This run uses the IHP SG13G2 PDK with a modified .lib file. The gates' delay, capacitance and power values were changed, so the results differ from those of the original IHP SG13G2. The other PDK files (.lef, .gds, wire RC) are unchanged.

$ cat src/rtl/flag_stack_unit.sv
// Status-flag register with per-bit write mask, sticky accumulating bits and
// a bounded save/restore stack for interrupt/call context.
module flag_stack_unit #(
  parameter int              WIDTH       = 32,
  parameter int              DEPTH       = 4,
  parameter logic [WIDTH-1:0] STICKY_MASK = 32'h0000_0008,
  parameter logic [WIDTH-1:0] RST_VAL     = 32'h0,
  localparam int             DW          = $clog2(DEPTH + 1)
) (
  input  logic             clk,
  input  logic             rst,
  input  logic             rw,
  input  logic [WIDTH-1:0] mask,
  input  logic [WIDTH-1:0] new_flag,
  input  logic             sticky_clr,
  input  logic             push,
  input  logic             pop,
  input  logic             err_clr,
  output logic [WIDTH-1:0] flag,
  output logic [DW-1:0]    depth,
  output logic             full,
  output logic             empty,
  output logic             stk_err
);

  logic [WIDTH-1:0] stack [DEPTH];
  logic [WIDTH-1:0] top;
  logic [WIDTH-1:0] wen;
  logic             do_push;
  logic             do_pop;
  logic             err_evt;

  // Sticky bits OR in new set events; a same-cycle set beats the clear.
  function automatic logic [WIDTH-1:0] upd_flags(input logic [WIDTH-1:0] cur,
                                                 input logic [WIDTH-1:0] we,
                                                 input logic [WIDTH-1:0] nv,
                                                 input logic             clr);
    logic [WIDTH-1:0] keep;
    keep = clr ? (cur & ~STICKY_MASK) : cur;
    return (~STICKY_MASK & ((we & nv) | (~we & cur))) |
           ( STICKY_MASK & (keep | (we & nv)));
  endfunction

  assign full    = (depth == DW'(DEPTH));
  assign empty   = (depth == '0);
  assign wen     = {WIDTH{~rw}} & mask;
  assign do_push = push & ~pop & ~full;
  assign do_pop  = pop & ~push & ~empty;
  assign err_evt = (push & pop) | (push & ~pop & full) | (pop & ~push & empty);

  always_comb begin
    top = '0;
    for (int i = 0; i < DEPTH; i++)
      if (depth == DW'(i + 1)) top = stack[i];
  end

  always_ff @(posedge clk or negedge rst) begin
    if (!rst) begin
      flag    <= RST_VAL;
      depth   <= '0;
      stk_err <= 1'b0;
      for (int i = 0; i < DEPTH; i++) stack[i] <= '0;
    end else begin
      flag <= do_pop ? top : upd_flags(flag, wen, new_flag, sticky_clr);
      if (do_push) depth <= depth + DW'(1);
      else if (do_pop) depth <= depth - DW'(1);
      // The saved copy is the pre-edge flag, so a concurrent write is excluded.
      for (int i = 0; i < DEPTH; i++)
        if (do_push && depth == DW'(i)) stack[i] <= flag;
      if (err_evt) stk_err <= 1'b1;
      else if (err_clr) stk_err <= 1'b0;
    end
  end

endmodule

$ cat config.mk
export PLATFORM = ihp-sg13g2
export DESIGN_NAME = flag_stack_unit
export DESIGN_NICKNAME = d
export VERILOG_FILES = /design/src/rtl/flag_stack_unit.sv
export SDC_FILE = /design/constraint.sdc
export NUM_CORES = 1
export LEC_CHECK = 0
export BUFFER_PORTS_ARGS = -buffer_cell sg13g2_buf_1
export CAP_MARGIN = 20
export CORE_UTILIZATION = 60
export DETAILED_ROUTE_END_ITERATION = 10
export GPL_TIMING_DRIVEN = 0
export LIB_FILES = /design/modified/sg13g2_stdcell_typ_1p20V_25C.lib
export PLACE_DENSITY = 0.9
export SYNTH_ARGS = -nofsm -noshare
export SYNTH_HDL_FRONTEND = slang
export SYNTH_SLANG_ARGS = --single-unit
$ cat constraint.sdc
create_clock -name clk -period 4.3 [get_ports clk]
set_clock_uncertainty 0.05 [all_clocks]
set_input_delay 0.215 -clock clk [delete_from_list [all_inputs] [get_ports clk]]
set_output_delay 0.215 -clock clk [all_outputs]
set_load 0.03 [all_outputs]
$ cat ihp-sg13g2_excerpts/config.mk
# Some lines of ihp-sg13g2/config.mk
# The design's config.mk overrides what is set with ?=.
export DONT_USE_CELLS += \
sg13g2_lgcp_1 \
sg13g2_sighold \
sg13g2_slgcp_1 \
sg13g2_dfrbp_2
export MIN_ROUTING_LAYER    ?= Metal2
export MAX_ROUTING_LAYER    ?= Metal5
$ cat ihp-sg13g2_excerpts/tech.lef
# Some lines of ihp-sg13g2/lef/sg13g2_tech.lef
LAYER Metal2
  TYPE ROUTING ;
  DIRECTION VERTICAL ;
  PITCH 0.48 ;
  WIDTH 0.20 ;
END Metal2
LAYER Metal3
  TYPE ROUTING ;
  DIRECTION HORIZONTAL ;
  PITCH 0.42 ;
  WIDTH 0.20 ;
END Metal3
LAYER Metal4
  TYPE ROUTING ;
  DIRECTION VERTICAL ;
  PITCH 0.48 ;
  WIDTH 0.20 ;
END Metal4
LAYER Metal5
  TYPE ROUTING ;
  DIRECTION HORIZONTAL ;
  PITCH 0.42 ;
  WIDTH 0.20 ;
END Metal5
# Some lines of ihp-sg13g2/lef/sg13g2_stdcell.lef
SITE CoreSite
  CLASS CORE ;
  SIZE 0.48 BY 3.78 ;
END CoreSite
$ cat ihp-sg13g2_excerpts/setRC.tcl
# Some lines of ihp-sg13g2/setRC.tcl
# Resistance in kohm and capacitance in pF, per um of wire. Final timing uses extracted values instead.
set_layer_rc -layer Metal2 -resistance 2.53519E-03 -capacitance 1.69121E-04
set_layer_rc -layer Metal3 -resistance 1.54329E-03 -capacitance 1.82832E-04
set_layer_rc -layer Metal4 -resistance 6.31424E-04 -capacitance 1.66454E-04
set_layer_rc -layer Metal5 -resistance 6.84051E-04 -capacitance 8.57431E-05
set_wire_rc -signal -resistance 2.07259E-03 -capacitance 1.73072E-04
set_wire_rc -clock -resistance 2.48603E-03 -capacitance 1.44812E-04
$ cat ihp-sg13g2_excerpts/modified/cells.lib
/* modified .lib (not the original values) */
/* Excerpt of the modified library that the flow read. It holds, for a selection of cell families,
   the type with the most instances after synthesis of the first run. It also covers part of the
   worst setup path after synthesis of the first run. Some of that path's arcs have their delay
   table, with only the index points near the path's slews and loads. Of an arc's conditions, only
   those that set its delay on the path are kept. Further tables are examples, with their first few
   index points only. Everything else is left out. */
/* /design/modified/sg13g2_stdcell_typ_1p20V_25C.lib (modified) */
library (sg13g2_stdcell_typ_1p20V_25C) {
  delay_model : table_lookup;
  capacitive_load_unit (1,pf);
  leakage_power_unit : "1pW";
  time_unit : "1ns";
  voltage_unit : "1V";
  nom_voltage : 1.2;
  power_lut_template (POWER_7x7ds1) {
    variable_1 : input_transition_time;
    variable_2 : total_output_net_capacitance;
  }
  lu_table_template (TIMING_DELAY_7x7ds1) {
    variable_1 : input_net_transition;
    variable_2 : total_output_net_capacitance;
  }
  power_lut_template (passive_POWER_7x1ds1) {
    variable_1 : input_transition_time;
  }
  cell (sg13g2_a22oi_1) {
    area : 10.8486;
    cell_leakage_power : 163.861;
    pin (Y) {
      direction : "output";
      function : "!((A1*A2)+(B1*B2))";
      max_capacitance : 0.3;
      timing () {
        related_pin : "A1";
        timing_sense : negative_unate;
        timing_type : combinational;
        cell_rise (TIMING_DELAY_7x7ds1) {
          index_1 ("0.0186, 0.0966, 0.174");
          index_2 ("0.001, 0.0234, 0.039");
          values ( \
            "0.0643496, 0.220804, 0.328132", \
            "0.0976133, 0.260439, 0.36821", \
            "0.117394, 0.293429, 0.402164" \
          );
        }
      }
      internal_power () {
        related_pin : "B2";
        rise_power (POWER_7x7ds1) {
          index_1 ("0.0186, 0.0966");
          index_2 ("0.001, 0.0234");
          values ( \
            "0.00247893, 0.00271301", \
            "0.00222526, 0.0024964" \
          );
        }
      }
    }
    pin (A1) {
      direction : "input";
      capacitance : 0.00242082;
      rise_capacitance : 0.00240284;
      fall_capacitance : 0.00243879;
    }
    pin (A2) {
      direction : "input";
      capacitance : 0.00241464;
      rise_capacitance : 0.00245471;
      fall_capacitance : 0.00237458;
    }
    pin (B1) {
      direction : "input";
      capacitance : 0.00236954;
      rise_capacitance : 0.00247654;
      fall_capacitance : 0.00226255;
    }
    pin (B2) {
      direction : "input";
      capacitance : 0.002352;
      rise_capacitance : 0.00240146;
      fall_capacitance : 0.00230256;
    }
  }
  cell (sg13g2_and3_1) {
    area : 12.7008;
    cell_leakage_power : 159.862;
    pin (X) {
      direction : "output";
      function : "(A*B*C)";
      max_capacitance : 0.3;
      timing () {
        related_pin : "A";
        timing_sense : positive_unate;
        timing_type : combinational;
        cell_rise (TIMING_DELAY_7x7ds1) {
          index_1 ("0.0186, 0.0966, 0.174");
          index_2 ("0.001, 0.0234, 0.039");
          values ( \
            "0.0800114, 0.147302, 0.186429", \
            "0.108313, 0.176058, 0.215441", \
            "0.128916, 0.198027, 0.23743" \
          );
        }
      }
    }
    pin (A) {
      direction : "input";
      capacitance : 0.00235822;
      rise_capacitance : 0.0023516;
      fall_capacitance : 0.00236483;
    }
    pin (B) {
      direction : "input";
      capacitance : 0.0023384;
      rise_capacitance : 0.00237757;
      fall_capacitance : 0.00229923;
    }
    pin (C) {
      direction : "input";
      capacitance : 0.00234591;
      rise_capacitance : 0.00239625;
      fall_capacitance : 0.00229557;
    }
  }
  cell (sg13g2_buf_16) {
    area : 45.36;
    pin (X) {
      direction : "output";
      function : "A";
      max_capacitance : 4.8;
      timing () {
        related_pin : "A";
        timing_sense : positive_unate;
        timing_type : combinational;
        cell_fall (TIMING_DELAY_7x7ds1) {
          index_1 ("0.0966, 0.174, 0.3294");
          index_2 ("0.001, 0.3744, 0.624");
          values ( \
            "0.143225, 0.24008, 0.291079", \
            "0.178387, 0.278162, 0.329333", \
            "0.229246, 0.335944, 0.38725" \
          );
        }
      }
    }
    pin (A) {
      direction : "input";
      capacitance : 0.0192664;
      rise_capacitance : 0.0195895;
      fall_capacitance : 0.0189433;
    }
  }
  cell (sg13g2_buf_2) {
    area : 9.072;
    cell_leakage_power : 341.305;
    pin (X) {
      direction : "output";
      function : "A";
      max_capacitance : 0.6;
      timing () {
        related_pin : "A";
        timing_sense : positive_unate;
        timing_type : combinational;
        cell_rise (TIMING_DELAY_7x7ds1) {
          index_1 ("0.0186, 0.0966");
          index_2 ("0.001, 0.0468");
          values ( \
            "0.0801777, 0.180469", \
            "0.133717, 0.235554" \
          );
        }
      }
    }
    pin (A) {
      direction : "input";
      capacitance : 0.00295976;
      rise_capacitance : 0.00300919;
      fall_capacitance : 0.00291034;
    }
  }
  cell (sg13g2_buf_4) {
    area : 14.5152;
    pin (X) {
      direction : "output";
      function : "A";
      max_capacitance : 1.2;
      timing () {
        related_pin : "A";
        timing_sense : positive_unate;
        timing_type : combinational;
        cell_rise (TIMING_DELAY_7x7ds1) {
          index_1 ("0.0186, 0.0966");
          index_2 ("0.001, 0.0936, 0.156");
          values ( \
            "0.101334, 0.209455, 0.272406", \
            "0.160964, 0.270776, 0.3334" \
          );
        }
      }
    }
    pin (A) {
      direction : "input";
      capacitance : 0.00418343;
      rise_capacitance : 0.0043609;
      fall_capacitance : 0.00400597;
    }
  }
  cell (sg13g2_dfrbpq_1) {
    area : 48.9888;
    cell_leakage_power : 704.512;
    pin (Q) {
      direction : "output";
      function : "IQ";
      max_capacitance : 0.3;
      timing () {
        related_pin : "CLK";
        timing_sense : non_unate;
        timing_type : rising_edge;
        cell_fall (TIMING_DELAY_7x7ds1) {
          index_1 ("0.0186, 0.0966");
          index_2 ("0.0234, 0.039, 0.0648");
          values ( \
            "0.311586, 0.363159, 0.44828", \
            "0.367811, 0.419588, 0.504664" \
          );
        }
      }
    }
    pin (CLK) {
      direction : "input";
      capacitance : 0.00204956;
      rise_capacitance : 0.00219732;
      fall_capacitance : 0.00187718;
      internal_power () {
        rise_power (passive_POWER_7x1ds1) {
          index_1 ("0.0186, 0.0966, 0.174");
          values ( \
            "0.0133666, 0.0128992, 0.0129311" \
          );
        }
      }
    }
    pin (D) {
      direction : "input";
      capacitance : 0.00105052;
      rise_capacitance : 0.00104305;
      fall_capacitance : 0.00105799;
    }
    pin (RESET_B) {
      direction : "input";
      capacitance : 0.00376413;
      rise_capacitance : 0.00377148;
      fall_capacitance : 0.003758;
    }
    ff (IQ,IQN) {
      clear : "RESET_B'";
      clocked_on : "CLK";
      next_state : "D";
    }
  }
  cell (sg13g2_inv_1) {
    area : 5.4432;
    cell_leakage_power : 83.7943;
    pin (Y) {
      direction : "output";
      function : "!(A)";
      max_capacitance : 0.3;
      timing () {
        related_pin : "A";
        timing_sense : negative_unate;
        timing_type : combinational;
        cell_rise (TIMING_DELAY_7x7ds1) {
          index_1 ("0.0186, 0.0966");
          index_2 ("0.001, 0.0234");
          values ( \
            "0.0304358, 0.125647", \
            "0.0589534, 0.188521" \
          );
        }
      }
    }
    pin (A) {
      direction : "input";
      capacitance : 0.00229396;
      rise_capacitance : 0.00233536;
      fall_capacitance : 0.00225257;
    }
  }
  cell (sg13g2_mux2_1) {
    area : 18.144;
    cell_leakage_power : 253.729;
    pin (X) {
      direction : "output";
      function : "(!S*A0)+(S*A1)";
      max_capacitance : 0.3;
      timing () {
        related_pin : "S";
        timing_sense : negative_unate;
        timing_type : combinational;
        when : "(A0 * !A1)";
        cell_fall (TIMING_DELAY_7x7ds1) {
          index_1 ("0.0186, 0.0966, 0.174");
          index_2 ("0.001, 0.0234, 0.039");
          values ( \
            "0.20791, 0.307026, 0.361216", \
            "0.257988, 0.356995, 0.411369", \
            "0.289899, 0.38873, 0.443327" \
          );
        }
      }
      internal_power () {
        related_pin : "S";
        rise_power (POWER_7x7ds1) {
          index_1 ("0.0186, 0.0966");
          index_2 ("0.001, 0.0234, 0.039");
          values ( \
            "0.00880447, 0.00917365, 0.00920032", \
            "0.00871587, 0.00906633, 0.00912298" \
          );
        }
      }
    }
    pin (A0) {
      direction : "input";
      capacitance : 0.00250249;
      rise_capacitance : 0.00254071;
      fall_capacitance : 0.00246427;
    }
    pin (A1) {
      direction : "input";
      capacitance : 0.00259615;
      rise_capacitance : 0.00263421;
      fall_capacitance : 0.00255809;
    }
    pin (S) {
      direction : "input";
      capacitance : 0.00454528;
      rise_capacitance : 0.00458693;
      fall_capacitance : 0.00450363;
    }
  }
  cell (sg13g2_nand2b_1) {
    area : 9.072;
    cell_leakage_power : 219.937;
    pin (Y) {
      direction : "output";
      function : "!(!A_N*B)";
      max_capacitance : 0.3;
      timing () {
        related_pin : "A_N";
        timing_sense : positive_unate;
        timing_type : combinational;
        cell_rise (TIMING_DELAY_7x7ds1) {
          index_1 ("0.0186, 0.0966, 0.174");
          index_2 ("0.001, 0.0234");
          values ( \
            "0.0645915, 0.145778", \
            "0.105947, 0.187841", \
            "0.132029, 0.214673" \
          );
        }
      }
    }
    pin (A_N) {
      direction : "input";
      capacitance : 0.00190585;
      rise_capacitance : 0.00193129;
      fall_capacitance : 0.00188042;
    }
    pin (B) {
      direction : "input";
      capacitance : 0.00257156;
      rise_capacitance : 0.00267215;
      fall_capacitance : 0.00247098;
    }
  }
  cell (sg13g2_nor2_1) {
    area : 7.2576;
    cell_leakage_power : 85.4112;
    pin (Y) {
      direction : "output";
      function : "!(A+B)";
      max_capacitance : 0.3;
    }
    pin (A) {
      direction : "input";
      capacitance : 0.00316231;
      rise_capacitance : 0.00313267;
      fall_capacitance : 0.00319195;
    }
    pin (B) {
      direction : "input";
      capacitance : 0.00303582;
      rise_capacitance : 0.00311248;
      fall_capacitance : 0.00295915;
    }
  }
  cell (sg13g2_nor3_2) {
    area : 16.3296;
    pin (Y) {
      direction : "output";
      function : "!(A+B+C)";
      max_capacitance : 0.6;
      timing () {
        related_pin : "C";
        timing_sense : negative_unate;
        timing_type : combinational;
        cell_rise (TIMING_DELAY_7x7ds1) {
          index_1 ("0.0186, 0.0966, 0.174");
          index_2 ("0.001, 0.0468");
          values ( \
            "0.0537056, 0.29409", \
            "0.0806518, 0.328093", \
            "0.0971977, 0.3636" \
          );
        }
      }
    }
    pin (A) {
      direction : "input";
      capacitance : 0.00599008;
      rise_capacitance : 0.00592167;
      fall_capacitance : 0.00605849;
    }
    pin (B) {
      direction : "input";
      capacitance : 0.00598187;
      rise_capacitance : 0.00598016;
      fall_capacitance : 0.00598358;
    }
    pin (C) {
      direction : "input";
      capacitance : 0.00579472;
      rise_capacitance : 0.00597288;
      fall_capacitance : 0.00561656;
    }
  }
  cell (sg13g2_o21ai_1) {
    area : 9.072;
    cell_leakage_power : 173.497;
    pin (Y) {
      direction : "output";
      function : "!((A1+A2)*B1)";
      max_capacitance : 0.3;
      timing () {
        related_pin : "A1";
        timing_sense : negative_unate;
        timing_type : combinational;
        cell_rise (TIMING_DELAY_7x7ds1) {
          index_1 ("0.0186, 0.0966, 0.174");
          index_2 ("0.001, 0.0234, 0.039");
          values ( \
            "0.0748625, 0.250462, 0.370702", \
            "0.10679, 0.286756, 0.407313", \
            "0.12755, 0.317817, 0.438815" \
          );
        }
      }
    }
    pin (A1) {
      direction : "input";
      capacitance : 0.00370871;
      rise_capacitance : 0.0038106;
      fall_capacitance : 0.00360681;
    }
    pin (A2) {
      direction : "input";
      capacitance : 0.00367466;
      rise_capacitance : 0.00388029;
      fall_capacitance : 0.00346903;
    }
    pin (B1) {
      direction : "input";
      capacitance : 0.00353059;
      rise_capacitance : 0.00362958;
      fall_capacitance : 0.0034316;
    }
  }
  cell (sg13g2_or2_1) {
    area : 9.072;
    cell_leakage_power : 212.556;
    pin (X) {
      direction : "output";
      function : "(A+B)";
      max_capacitance : 0.3;
      timing () {
        related_pin : "A";
        timing_sense : positive_unate;
        timing_type : combinational;
        cell_rise (TIMING_DELAY_7x7ds1) {
          index_1 ("0.3294, 0.6408");
          index_2 ("0.001, 0.0234");
          values ( \
            "0.133925, 0.194877", \
            "0.174889, 0.242547" \
          );
        }
      }
    }
    pin (A) {
      direction : "input";
      capacitance : 0.00259219;
      rise_capacitance : 0.00258227;
      fall_capacitance : 0.0026021;
    }
    pin (B) {
      direction : "input";
      capacitance : 0.00241198;
      rise_capacitance : 0.00246641;
      fall_capacitance : 0.00235753;
    }
  }
}
Results with the modified .lib:
* Cells and area after synthesis of the first run, for the excerpt's cell types
Cells by type:
- mux2_1 | number 180, area of all instances 3265.9 µm²
- dfrbpq_1 | number 164, area of all instances 8034.2 µm²
- a22oi_1 | number 34, area of all instances 368.9 µm²
- nand2b_1 | number 33, area of all instances 299.4 µm²
- nor2_1 | number 26, area of all instances 188.7 µm²
- or2_1 | number 23, area of all instances 208.7 µm²
- buf_2 | number 17, area of all instances 154.2 µm²
- o21ai_1 | number 16, area of all instances 145.2 µm²
- nor3_2 | number 3, area of all instances 49.0 µm²
- buf_4 | number 3, area of all instances 43.5 µm²
- inv_1 | number 3, area of all instances 16.3 µm²
- buf_16 | number 1, area of all instances 45.4 µm²
- and3_1 | number 1, area of all instances 12.7 µm²
- types not in the excerpt (15) | number 99, area of all instances 1166.7 µm²
- total | number 603, area of all instances 13998.6 µm²

* Cell delays on the worst setup path before layout of the first run
OpenSTA, ideal clock, no wires.
Launch: kind register -> register, clock arrival at the launching flip-flop 0.0000 ns
Arcs:
- dfrbpq_1 | timing arc CLK->Q, edges rise->fall, slew at the input 0.0000 ns, load 0.0489 pF, arc delay 0.3825 ns, output arrival 0.3825 ns
- buf_16 | timing arc A->X, edges fall->fall, slew at the input 0.2305 ns, load 0.0380 pF, arc delay 0.2070 ns, output arrival 0.5895 ns
- nor3_2 | timing arc C->Y, edges fall->rise, slew at the input 0.0458 ns, load 0.0382 pF, arc delay 0.2603 ns, output arrival 0.8498 ns
- or2_1 | timing arc A->X, edges rise->rise, slew at the input 0.3299 ns, load 0.0030 pF, arc delay 0.1394 ns, output arrival 0.9893 ns
- buf_2 | timing arc A->X, edges rise->rise, slew at the input 0.0302 ns, load 0.0241 pF, arc delay 0.1389 ns, output arrival 1.1282 ns
- buf_4 | timing arc A->X, edges rise->rise, slew at the input 0.0862 ns, load 0.0413 pF, arc delay 0.2007 ns, output arrival 1.3288 ns
- mux2_1 | timing arc S->X, edges rise->fall, slew at the input 0.0847 ns, load 0.0011 pF, arc delay 0.2506 ns, output arrival 1.5794 ns
End of the path: arrival 1.5794 ns, data required time 4.0606 ns, path slack 2.4811 ns

Results with the modified .lib:
==> run metrics, run 1 <==
Fill cells=858; Starting DRT DRC Count=420; Layout Nets=926; distinct cell type count after synthesis=28; CP Data Arrival Time=2970 ps; Worst Setup Start Kind=register; final hold violation count=0; CTS resizes=0; ANT nets after route=0; core area=23010 um^2; antenna diode count=0; DRC=0; max-fanout violation count=1; Die H=187.8 um; vias in the first global route=6207; clock-pin transition on the worst setup and hold timing paths=40 ps; Rows=40; CTS tree=built; Slew @ Worst Pin=614.8 ps; LEAKAGE=0.7370 uW; All-Layer GR Usage=11.86%; share of cells above drive strength 1=10.74%; Final Wtd Congestion=0.5349; Vias/cell=6.968; Final period util=75.27%; required time of the critical path=4030 ps; # IOs=109; critical path class=reg2out; first-pass GRT wire length=47.51 mm; Clk Latency, worst-skew pair=600 ps; Max Clock Freq=0.3090 GHz; vias=5972; Setup violations, final=0; Hold WC Path Type=in2reg; Sink Count=164; PnR worst setup slack=1063 ps; Crit. End Element=primary output; Seq/Total Area, Yosys=57.39%; CTS Buf Count=49; Slew Viols, Final=0; Remaining Overflow, GRT=0; Die Wd=187.8 um; Starting Density=60.85%; pre-CTS worst setup slack=1697 ps; DR WL/cell=36.32 um; post-synthesis average cell area=23.22 um^2; Cells after Synth=603; Seq cells post-synth=164; Setup Fix Bufs, Post-CTS=0; Hold Slack=16.53 ps; post-detail-place hpwl=21.89 mm; IO buf count=107; CP Max Fanout=8; DRT Wirelength=31.13 mm; failing checks=max-fanout violations; tap cells=0; die area=35250 um^2; Worst slew margin=75.48%; CTS Buffer Depth=3; Root Driver=buf_8; most frequent cells in the layout=buf_1, mux2_1, dfrbpq_1; Yosys warnings=1; post-layout min period=3237 ps; number of iterations in the first detailed-routing pass=5; Max H-tree Level=5; largest net degree at the start of global routing=17; run status=finished with violations; Peak VDD IR=5344 uV; Syn Std Cell Area=14000 um^2; commonest non-fill, non-tap cell in the layout=buf_1; power per cell area=420.8 nW/um^2; initial antenna violation count=0; area grow syn2layout=23.00%; Synth Net Count=674; number of max-cap violations=0; RSZ-0062 raised after global routing=no
-- routing by layer --
| layer | wire length (um) | GRT usage, % |
|---|---|---|
| Metal5 | 12 | 0 |
| Metal3 | 12450 | 16.88 |
| Metal4 | 1864 | 0.7690 |
| Metal2 | 16810 | 31.59 |
-- per-stage QoR --
| stage | power [uW] | utilization, % | instance area (um^2) | setup TNS (ps) | cells |
|---|---|---|---|---|---|
| floorplan | 4978 | - | 14000 | 0 | 603 |
| global placement | 5393 | 64.23 | 14780 | -106750 | 710 |
| detailed placement | 5517 | 66.37 | 15270 | 0 | 778 |
| CTS | 7227 | 74.71 | 17190 | 0 | 855 |
| global route | 7491 | 74.85 | 17220 | 0 | 857 |
| finish | 7246 | 74.85 | 17220 | 0 | 857 |
-- synthesized netlist by cell type (all sizes together) --
master,n,area (um^2)
nor2b,8,76.20
inv,3,16.33
buf,44,573.4
nand2b,35,328.4
or2,24,219.5
a21oi,24,217.7
and2,1,9.072
and3,1,12.70
a22oi,34,368.9
nand2,13,97.98
a221oi,21,304.8
o21ai,16,145.2
nor2,27,199.6
dfrbpq,164,8034
nor4,1,21.77
nor3,5,67.13
mux2,182,3306
-- cell families (layout without fill, tap and decap cells) --
group	Yosys count	after routing	share of synthesized area, %
buffers and inverters	47	301	4.212
AND/OR/NAND/NOR	115	115	7.375
flip-flops	164	164	57.39
multiplexers	182	182	23.62
AO/OA/AOI/OAI	95	95	7.405
-- power breakdown --
group | internal (uW) | total, uW | switching (uW)
Combinational | 780 | 1530 | 745
Clock | 1180 | 1670 | 486
Sequential | 3700 | 4050 | 355
Total | 5660 | 7250 | 1590
-- flip-flops by register name, indices dropped and copies added (netlist names) --
register / flops
stk_err: 1
stack: 128
depth: 3
flag: 32
-- worst max-delay path, cell delays in order, from the launching register on --
cell      delay (ps)
dfrbpq_1         330
buf_16           160
buf_1            220
buf_2            200
buf_1            230
nor2_1           320
buf_2            260
buf_1            330
buf_1            320
-- what timing repair did --
action                     CTS  global route
hold endpoints to repair    22             2
hold buffers                24             2
setup endpoints to repair    0             0
-- area by class of cell --
cell class,instances,area [um^2],share of cell area [%]
clock buffers,49,1504,8.735
multi-input cells,392,5376,31.22
clock inverters,4,21.77,0.1264
inverters,3,16.33,0.09483
plain buffers,44,573.4,3.329
flip-flops and latches,164,8034,46.65
repair buffers,201,1695,9.841
-- final timing paths --
kind	to	slack (ps)	depth (start not counted)	start
setup / recovery	full	1060	8	depth[1]$_DFFE_PN0P_
setup reg to reg	stk_err$_DFFE_PN0P_	1210	10	depth[1]$_DFFE_PN0P_
hold reg to reg	stack[74]$_DFFE_PN0P_	440	1	stack[74]$_DFFE_PN0P_
max in group asynchronous	stack[78]$_DFFE_PN0P_	2990	5	rst
hold / removal	flag[7]$_DFF_PN0_	20	3	new_flag[7]
min in group asynchronous	stack[76]$_DFFE_PN0P_	220	2	rst
No activity file was read; power rests on OpenSTA's default activity.
==> run 2: changes to the inputs <==
--- a/config.mk
+++ b/config.mk
@@ -7,11 +7,11 @@
 export LEC_CHECK = 0
 export BUFFER_PORTS_ARGS = -buffer_cell sg13g2_buf_1
 export CAP_MARGIN = 20
-export CORE_UTILIZATION = 60
+export CORE_UTILIZATION = 57
 export DETAILED_ROUTE_END_ITERATION = 10
 export GPL_TIMING_DRIVEN = 0
 export LIB_FILES = /design/modified/sg13g2_stdcell_typ_1p20V_25C.lib
-export PLACE_DENSITY = 0.9
+export PLACE_DENSITY = 0.86
 export SYNTH_ARGS = -nofsm -noshare
 export SYNTH_HDL_FRONTEND = slang
 export SYNTH_SLANG_ARGS = --single-unit
==> constraint.sdc (replaced) <==
create_clock -name clk -period 3.2 [get_ports clk]
set_clock_uncertainty 0.05 [all_clocks]
set_input_delay 0.16 -clock clk [delete_from_list [all_inputs] [get_ports clk]]
set_output_delay 0.16 -clock clk [all_outputs]
set_load 0.03 [all_outputs]
Results with the modified .lib:
==> run 2 against run 1 <==
Compared with the run above:
- the flow still finishes with violations (max-fanout violations)
- final area up 3.4%
- critical path depth is the same
- die area up 4.3%
- combinational power increased by 44%
- clock power rose by 33%
- largest cell class unchanged
- clock-buffer cell count stayed put
- register-to-register slack worse by 980 ps
- routed wire length fell by 1.7%
==> run metrics, run 2 (synthesis gave the netlist of run 1 again) <==
Regs by FF count=stack (128), flag (32), depth (3); final hold violation count=0; clock-pin transition on the worst setup and hold timing paths=40 ps; required time of the critical path=2990 ps; tap cells=0; Crit-path slowest cell=dfrbpq_1; Slew Viols, Final=0; Fill cells=924; CTS Buffer Depth=3; commonest non-fill, non-tap cell in the layout=buf_1; routed wire length on Metal4=1.327 mm; max reg flops=128; final cell count without fillers=893; Peak VDD IR=6478 uV; number of iterations in the first detailed-routing pass=5; # IOs=109; initial antenna violation count=0; max-fanout violation count=1; critical path class=reg2out; post-layout min period=3001 ps; CP dominant cell by count=buf_1; Rows=41; Starting DRT DRC Count=453; largest net degree at the start of global routing=17; core area=24180 um^2; share of cells above drive strength 1=10.53%; antenna diode count=0; run status=finished with violations; Final period util=93.77%; DP Cell Count=779; Clk Latency, worst-skew pair=590 ps; PnR worst setup slack=199.5 ps; power per cell area=552.8 nW/um^2; RSZ-0062 raised after global routing=no; vias in the first global route=6283; Vias/cell=6.700; Metal3 WL=12.71 mm; area grow syn2layout=27.18%; Core Util, Final=73.64%; Die H=191.7 um; wl on Metal2=16.50 mm; crit-path max cell delay=320 ps; Starting Density=57.91%; most frequent cells in the layout=buf_1, mux2_1, dfrbpq_1; number of max-cap violations=0; CP Max Fanout=8; LEAKAGE=0.8104 uW; critical path, cell by cell=buf_16, buf_1, buf_2, buf_1, nor2_2, buf_2, buf_1, buf_1; Die Wd=191.7 um; CTS Buf Count=49; pre-CTS worst setup slack=566.3 ps; Root Driver=buf_8; final instance area=17800 um^2; Worst slew margin=77.63%; ANT nets after route=0; DRT Wirelength=30.59 mm; Cell Area, Placed=15280 um^2; Worst Setup Start Kind=register; post-detail-place hpwl=21.89 mm; first-pass GRT wire length=46.89 mm; Hold WC Path Type=in2reg; Reg with most FFs=stack; failing checks=max-fanout violations; Crit. End Element=primary output; CP Data Arrival Time=2790 ps; Setup Fix Bufs, Post-CTS=0; Remaining Overflow, GRT=0; Sink Count=164; die area=36760 um^2; Setup violations, final=0; Final Wtd Congestion=0.5297; vias=5983; CTS tree=built; Layout Nets=962; IO buf count=107; Max H-tree Level=5; All-Layer GR Usage=11.22%; Max Clock Freq=0.3333 GHz; Slew @ Worst Pin=560.8 ps; DR WL/cell=34.26 um; DRC=0
[run 2: per-stage QoR]
stage | total power, uW | hold slack [ps] | TNS (ps)
detailed placement | 7410 | 324.2 | 0
CTS | 9817 | 1.334 | 0
finish | 9843 | 23.04 | 0
global route | 10180 | 7.192 | 0
global placement | 7255 | 310.1 | -287960
floorplan | 6689 | 215.0 | 0
[run 2: report_power, final]
group | switching, uW | internal, uW
Combinational | 1010 | 1190
Clock | 633 | 1590
Sequential | 458 | 4970
[run 2: critical path, delay by kind of cell (launching register included)]
family,cells,cell delay [ps]
buf+inv,7,1640
flops,1,320
simple gates,1,230
[run 2: area by class of cell]
cell class                 instances  area, um^2  area share [%]
buffer                            44       573.4           3.220
clock buffer                      49        1504           8.448
clock inverter                     4       21.77          0.1223
inverter                           3       16.33         0.09172
multi-input combinational        392        5380           30.22
sequential                       164        8034           45.12
timing repair buffer             237        2275           12.78
[run 2: layer usage]
layer	track usage (%)	share of wire, %
Metal2	29.64	54
Metal3	16.34	42
Metal4	0.3767	4.3
Metal5	0	0.17
[run 2: what timing repair did]
action / in CTS / in global routing
gates resized for setup: 0 / 2
hold buffers: 61 / 0
hold endpoints to repair: 35 / 0
setup endpoints to repair: 0 / 2
[run 2: path summary, 6_finish.rpt]
check	startpoint	end	slack [ps]	cells after the start
setup reg to reg	depth[1]$_DFFE_PN0P_	depth[1]$_DFFE_PN0P_	230	11
hold / removal	mask[2]	flag[2]$_DFF_PN0_	20	4
min in group asynchronous	rst	stack[99]$_DFFE_PN0P_	400	3
max in group asynchronous	rst	flag[14]$_DFF_PN0_	1990	5
hold reg to reg	stack[17]$_DFFE_PN0P_	stack[17]$_DFFE_PN0P_	430	1
setup / recovery	depth[1]$_DFFE_PN0P_	full	200	8
==> run 3: changes to the inputs <==
--- a/config.mk
+++ b/config.mk
@@ -7,6 +7,7 @@
 export LEC_CHECK = 0
 export BUFFER_PORTS_ARGS = -buffer_cell sg13g2_buf_1
 export CAP_MARGIN = 20
+export CORE_MARGIN = 22
 export CORE_UTILIZATION = 57
 export DETAILED_ROUTE_END_ITERATION = 10
 export GPL_TIMING_DRIVEN = 0
Results with the modified .lib:
==> run 3 against run 2 <==
Compared with the run above:
- the run still ends with max-fanout violations unresolved
- final cell count decreased by 0.56%
- clock power is essentially flat
- utilization fell by 0.53 points
- register-to-register slack worse by 20 ps
- sequential share of layout area increased by 0.18 points
- first-iteration DRC count down 12%
- final area decreased by 0.41%
- die area up 9.6%
- via count is 0.38% lower
- critical path type is now reg2reg
- largest cell class unchanged
==> run metrics, run 3 (synthesis gave the netlist of run 1 again) <==
run status=finished with violations; failing checks=max-fanout violations; most frequent cells in the layout=buf_1, mux2_1, dfrbpq_1; reg2reg setup slack=210 ps; post-detail-place hpwl=22.47 mm; sw frac=21.47%; antenna diode count=0; CTS tree=built; CP Data Arrival Time=3350 ps; Metal3 WL=12.79 mm; FF+latch area=8034 um^2; DRC=0; Die Wd=200.7 um; critical path class=reg2reg; power per cell area=555.0 nW/um^2; tap cells=0; Slew @ Worst Pin=603.8 ps; Max H-tree Level=5; ANT nets after route=0; All-Layer GR Usage=10.43%; Slew Viols, Final=0; number of max-cap violations=0; Final Wtd Congestion=0.5392; initial antenna violation count=0; Remaining Overflow, GRT=0; wl on Metal2=16.46 mm; max-fanout violation count=1; commonest non-fill, non-tap cell in the layout=buf_1; Vias/cell=6.712; Worst Setup Start Kind=register; routed wire length on Metal4=1.478 mm; Crit. End Element=register; core area=24250 um^2; NetSw=2113 uW; clock-pin transition on the worst setup and hold timing paths=40 ps; Final period util=93.51%; pre-CTS worst setup slack=506.9 ps; final hold violation count=0; vias in the first global route=6254; number of iterations in the first detailed-routing pass=4; Fill cells=910; Reg with most FFs=stack; combinational share of power=22.1%; Rows=41; Seq pwr share=55.1%; vias=5960; share of cells above drive strength 1=10.70%; Internal=7727 uW; CTS Buffer Depth=3; Starting DRT DRC Count=400; DR WL/cell=34.60 um; Hold WC Path Type=in2reg; Hold Path Stages=4; Root Driver=buf_8; area grow syn2layout=26.66%; R2R cell count=11; max reg flops=128; Max Clock Freq=0.3342 GHz; required time of the critical path=3560 ps; Layout Nets=957; LEAKAGE=0.8223 uW; CTS Buf Count=49; DRT Wirelength=30.73 mm; Sink Count=164; Worst slew margin=75.92%; PnR worst setup slack=207.7 ps; RSZ-0062 raised after global routing=no; Die H=200.7 um; # IOs=109; first-pass GRT wire length=47.00 mm; Starting Density=57.73%; die area=40290 um^2; IO buf count=107; Peak VDD IR=7757 uV; post-layout min period=2992 ps; Regs by FF count=stack (128), flag (32), depth (3); Setup violations, final=0; area of the multi-input gates=5376 um^2; Clk Latency, worst-skew pair=590 ps; Hold Slack=36.23 ps; largest net degree at the start of global routing=17; Setup Fix Bufs, Post-CTS=0; Clock power frac=22.8%; CP Max Fanout=8
[run 3: routing by layer]
layer	up-vias	share of wire, %	track usage, %
Metal1	2877	-	-
Metal2	2848	54	28.00
Metal3	231	42	15.00
Metal4	4	4.8	0.2698
Metal5	-	0.020	0
[run 3: area by class of cell]
cell class                 instances  area share (%)
sequential                       164           45.31
multi-input combinational        392           30.32
timing repair buffer             232           12.44
clock buffer                      49           8.483
buffer                            44           3.233
clock inverter                     4          0.1228
inverter                           3         0.09209
[run 3: per-stage QoR]
| step | util (%) | TNS [ps] | power [uW] | cell area [um^2] | std cells |
|---|---|---|---|---|---|
| final | 73.12 | 0 | 9841 | 17730 | 888 |
| after global routing | 73.12 | 0 | 10160 | 17730 | 888 |
| after CTS | 73.10 | 0 | 9819 | 17730 | 888 |
| after detailed placement | 62.97 | 0 | 7416 | 15270 | 778 |
| after global placement | 60.93 | -273010 | 7264 | 14780 | 710 |
| after floorplan | - | 0 | 6689 | 14000 | 603 |
[run 3: power groups by stage]
stage               sequential, uW  combinational, uW  clock (uW)
floorplan                     5470               1220           0
global placement              5430               1830           0
detailed placement            5440               1970           0
CTS                           5410               2170        2240
global route                  5500               2340        2320
finish                        5420               2180        2240
[run 3: worst paths after layout]
path,from,end
worst max-delay path,depth[1]$_DFFE_PN0P_,depth[1]$_DFFE_PN0P_
worst min-delay path,mask[24],flag[24]$_DFF_PN0_
worst max register to register,depth[1]$_DFFE_PN0P_,depth[1]$_DFFE_PN0P_
worst min register to register,stack[51]$_DFFE_PN0P_,stack[51]$_DFFE_PN0P_
max in group asynchronous,rst,stack[16]$_DFFE_PN0P_
min in group asynchronous,rst,stack[93]$_DFFE_PN0P_
[run 3: worst max-delay path, stage by stage (launching register included)]
cell and delay, ps:
dfrbpq_1 320, buf_16 150, buf_1 230, buf_2 230, buf_2 250, nor2b_1 200
buf_2 230, buf_1 260, nor2b_1 180, o21ai_1 80, dlygate4sd3_1 570, nand2_1 50
[run 3: what timing repair did]
item,CTS,global route
endpoints found under the hold margin,34,0
hold buffers,57,0
gates resized for setup,0,3
setup endpoints to repair,0,3
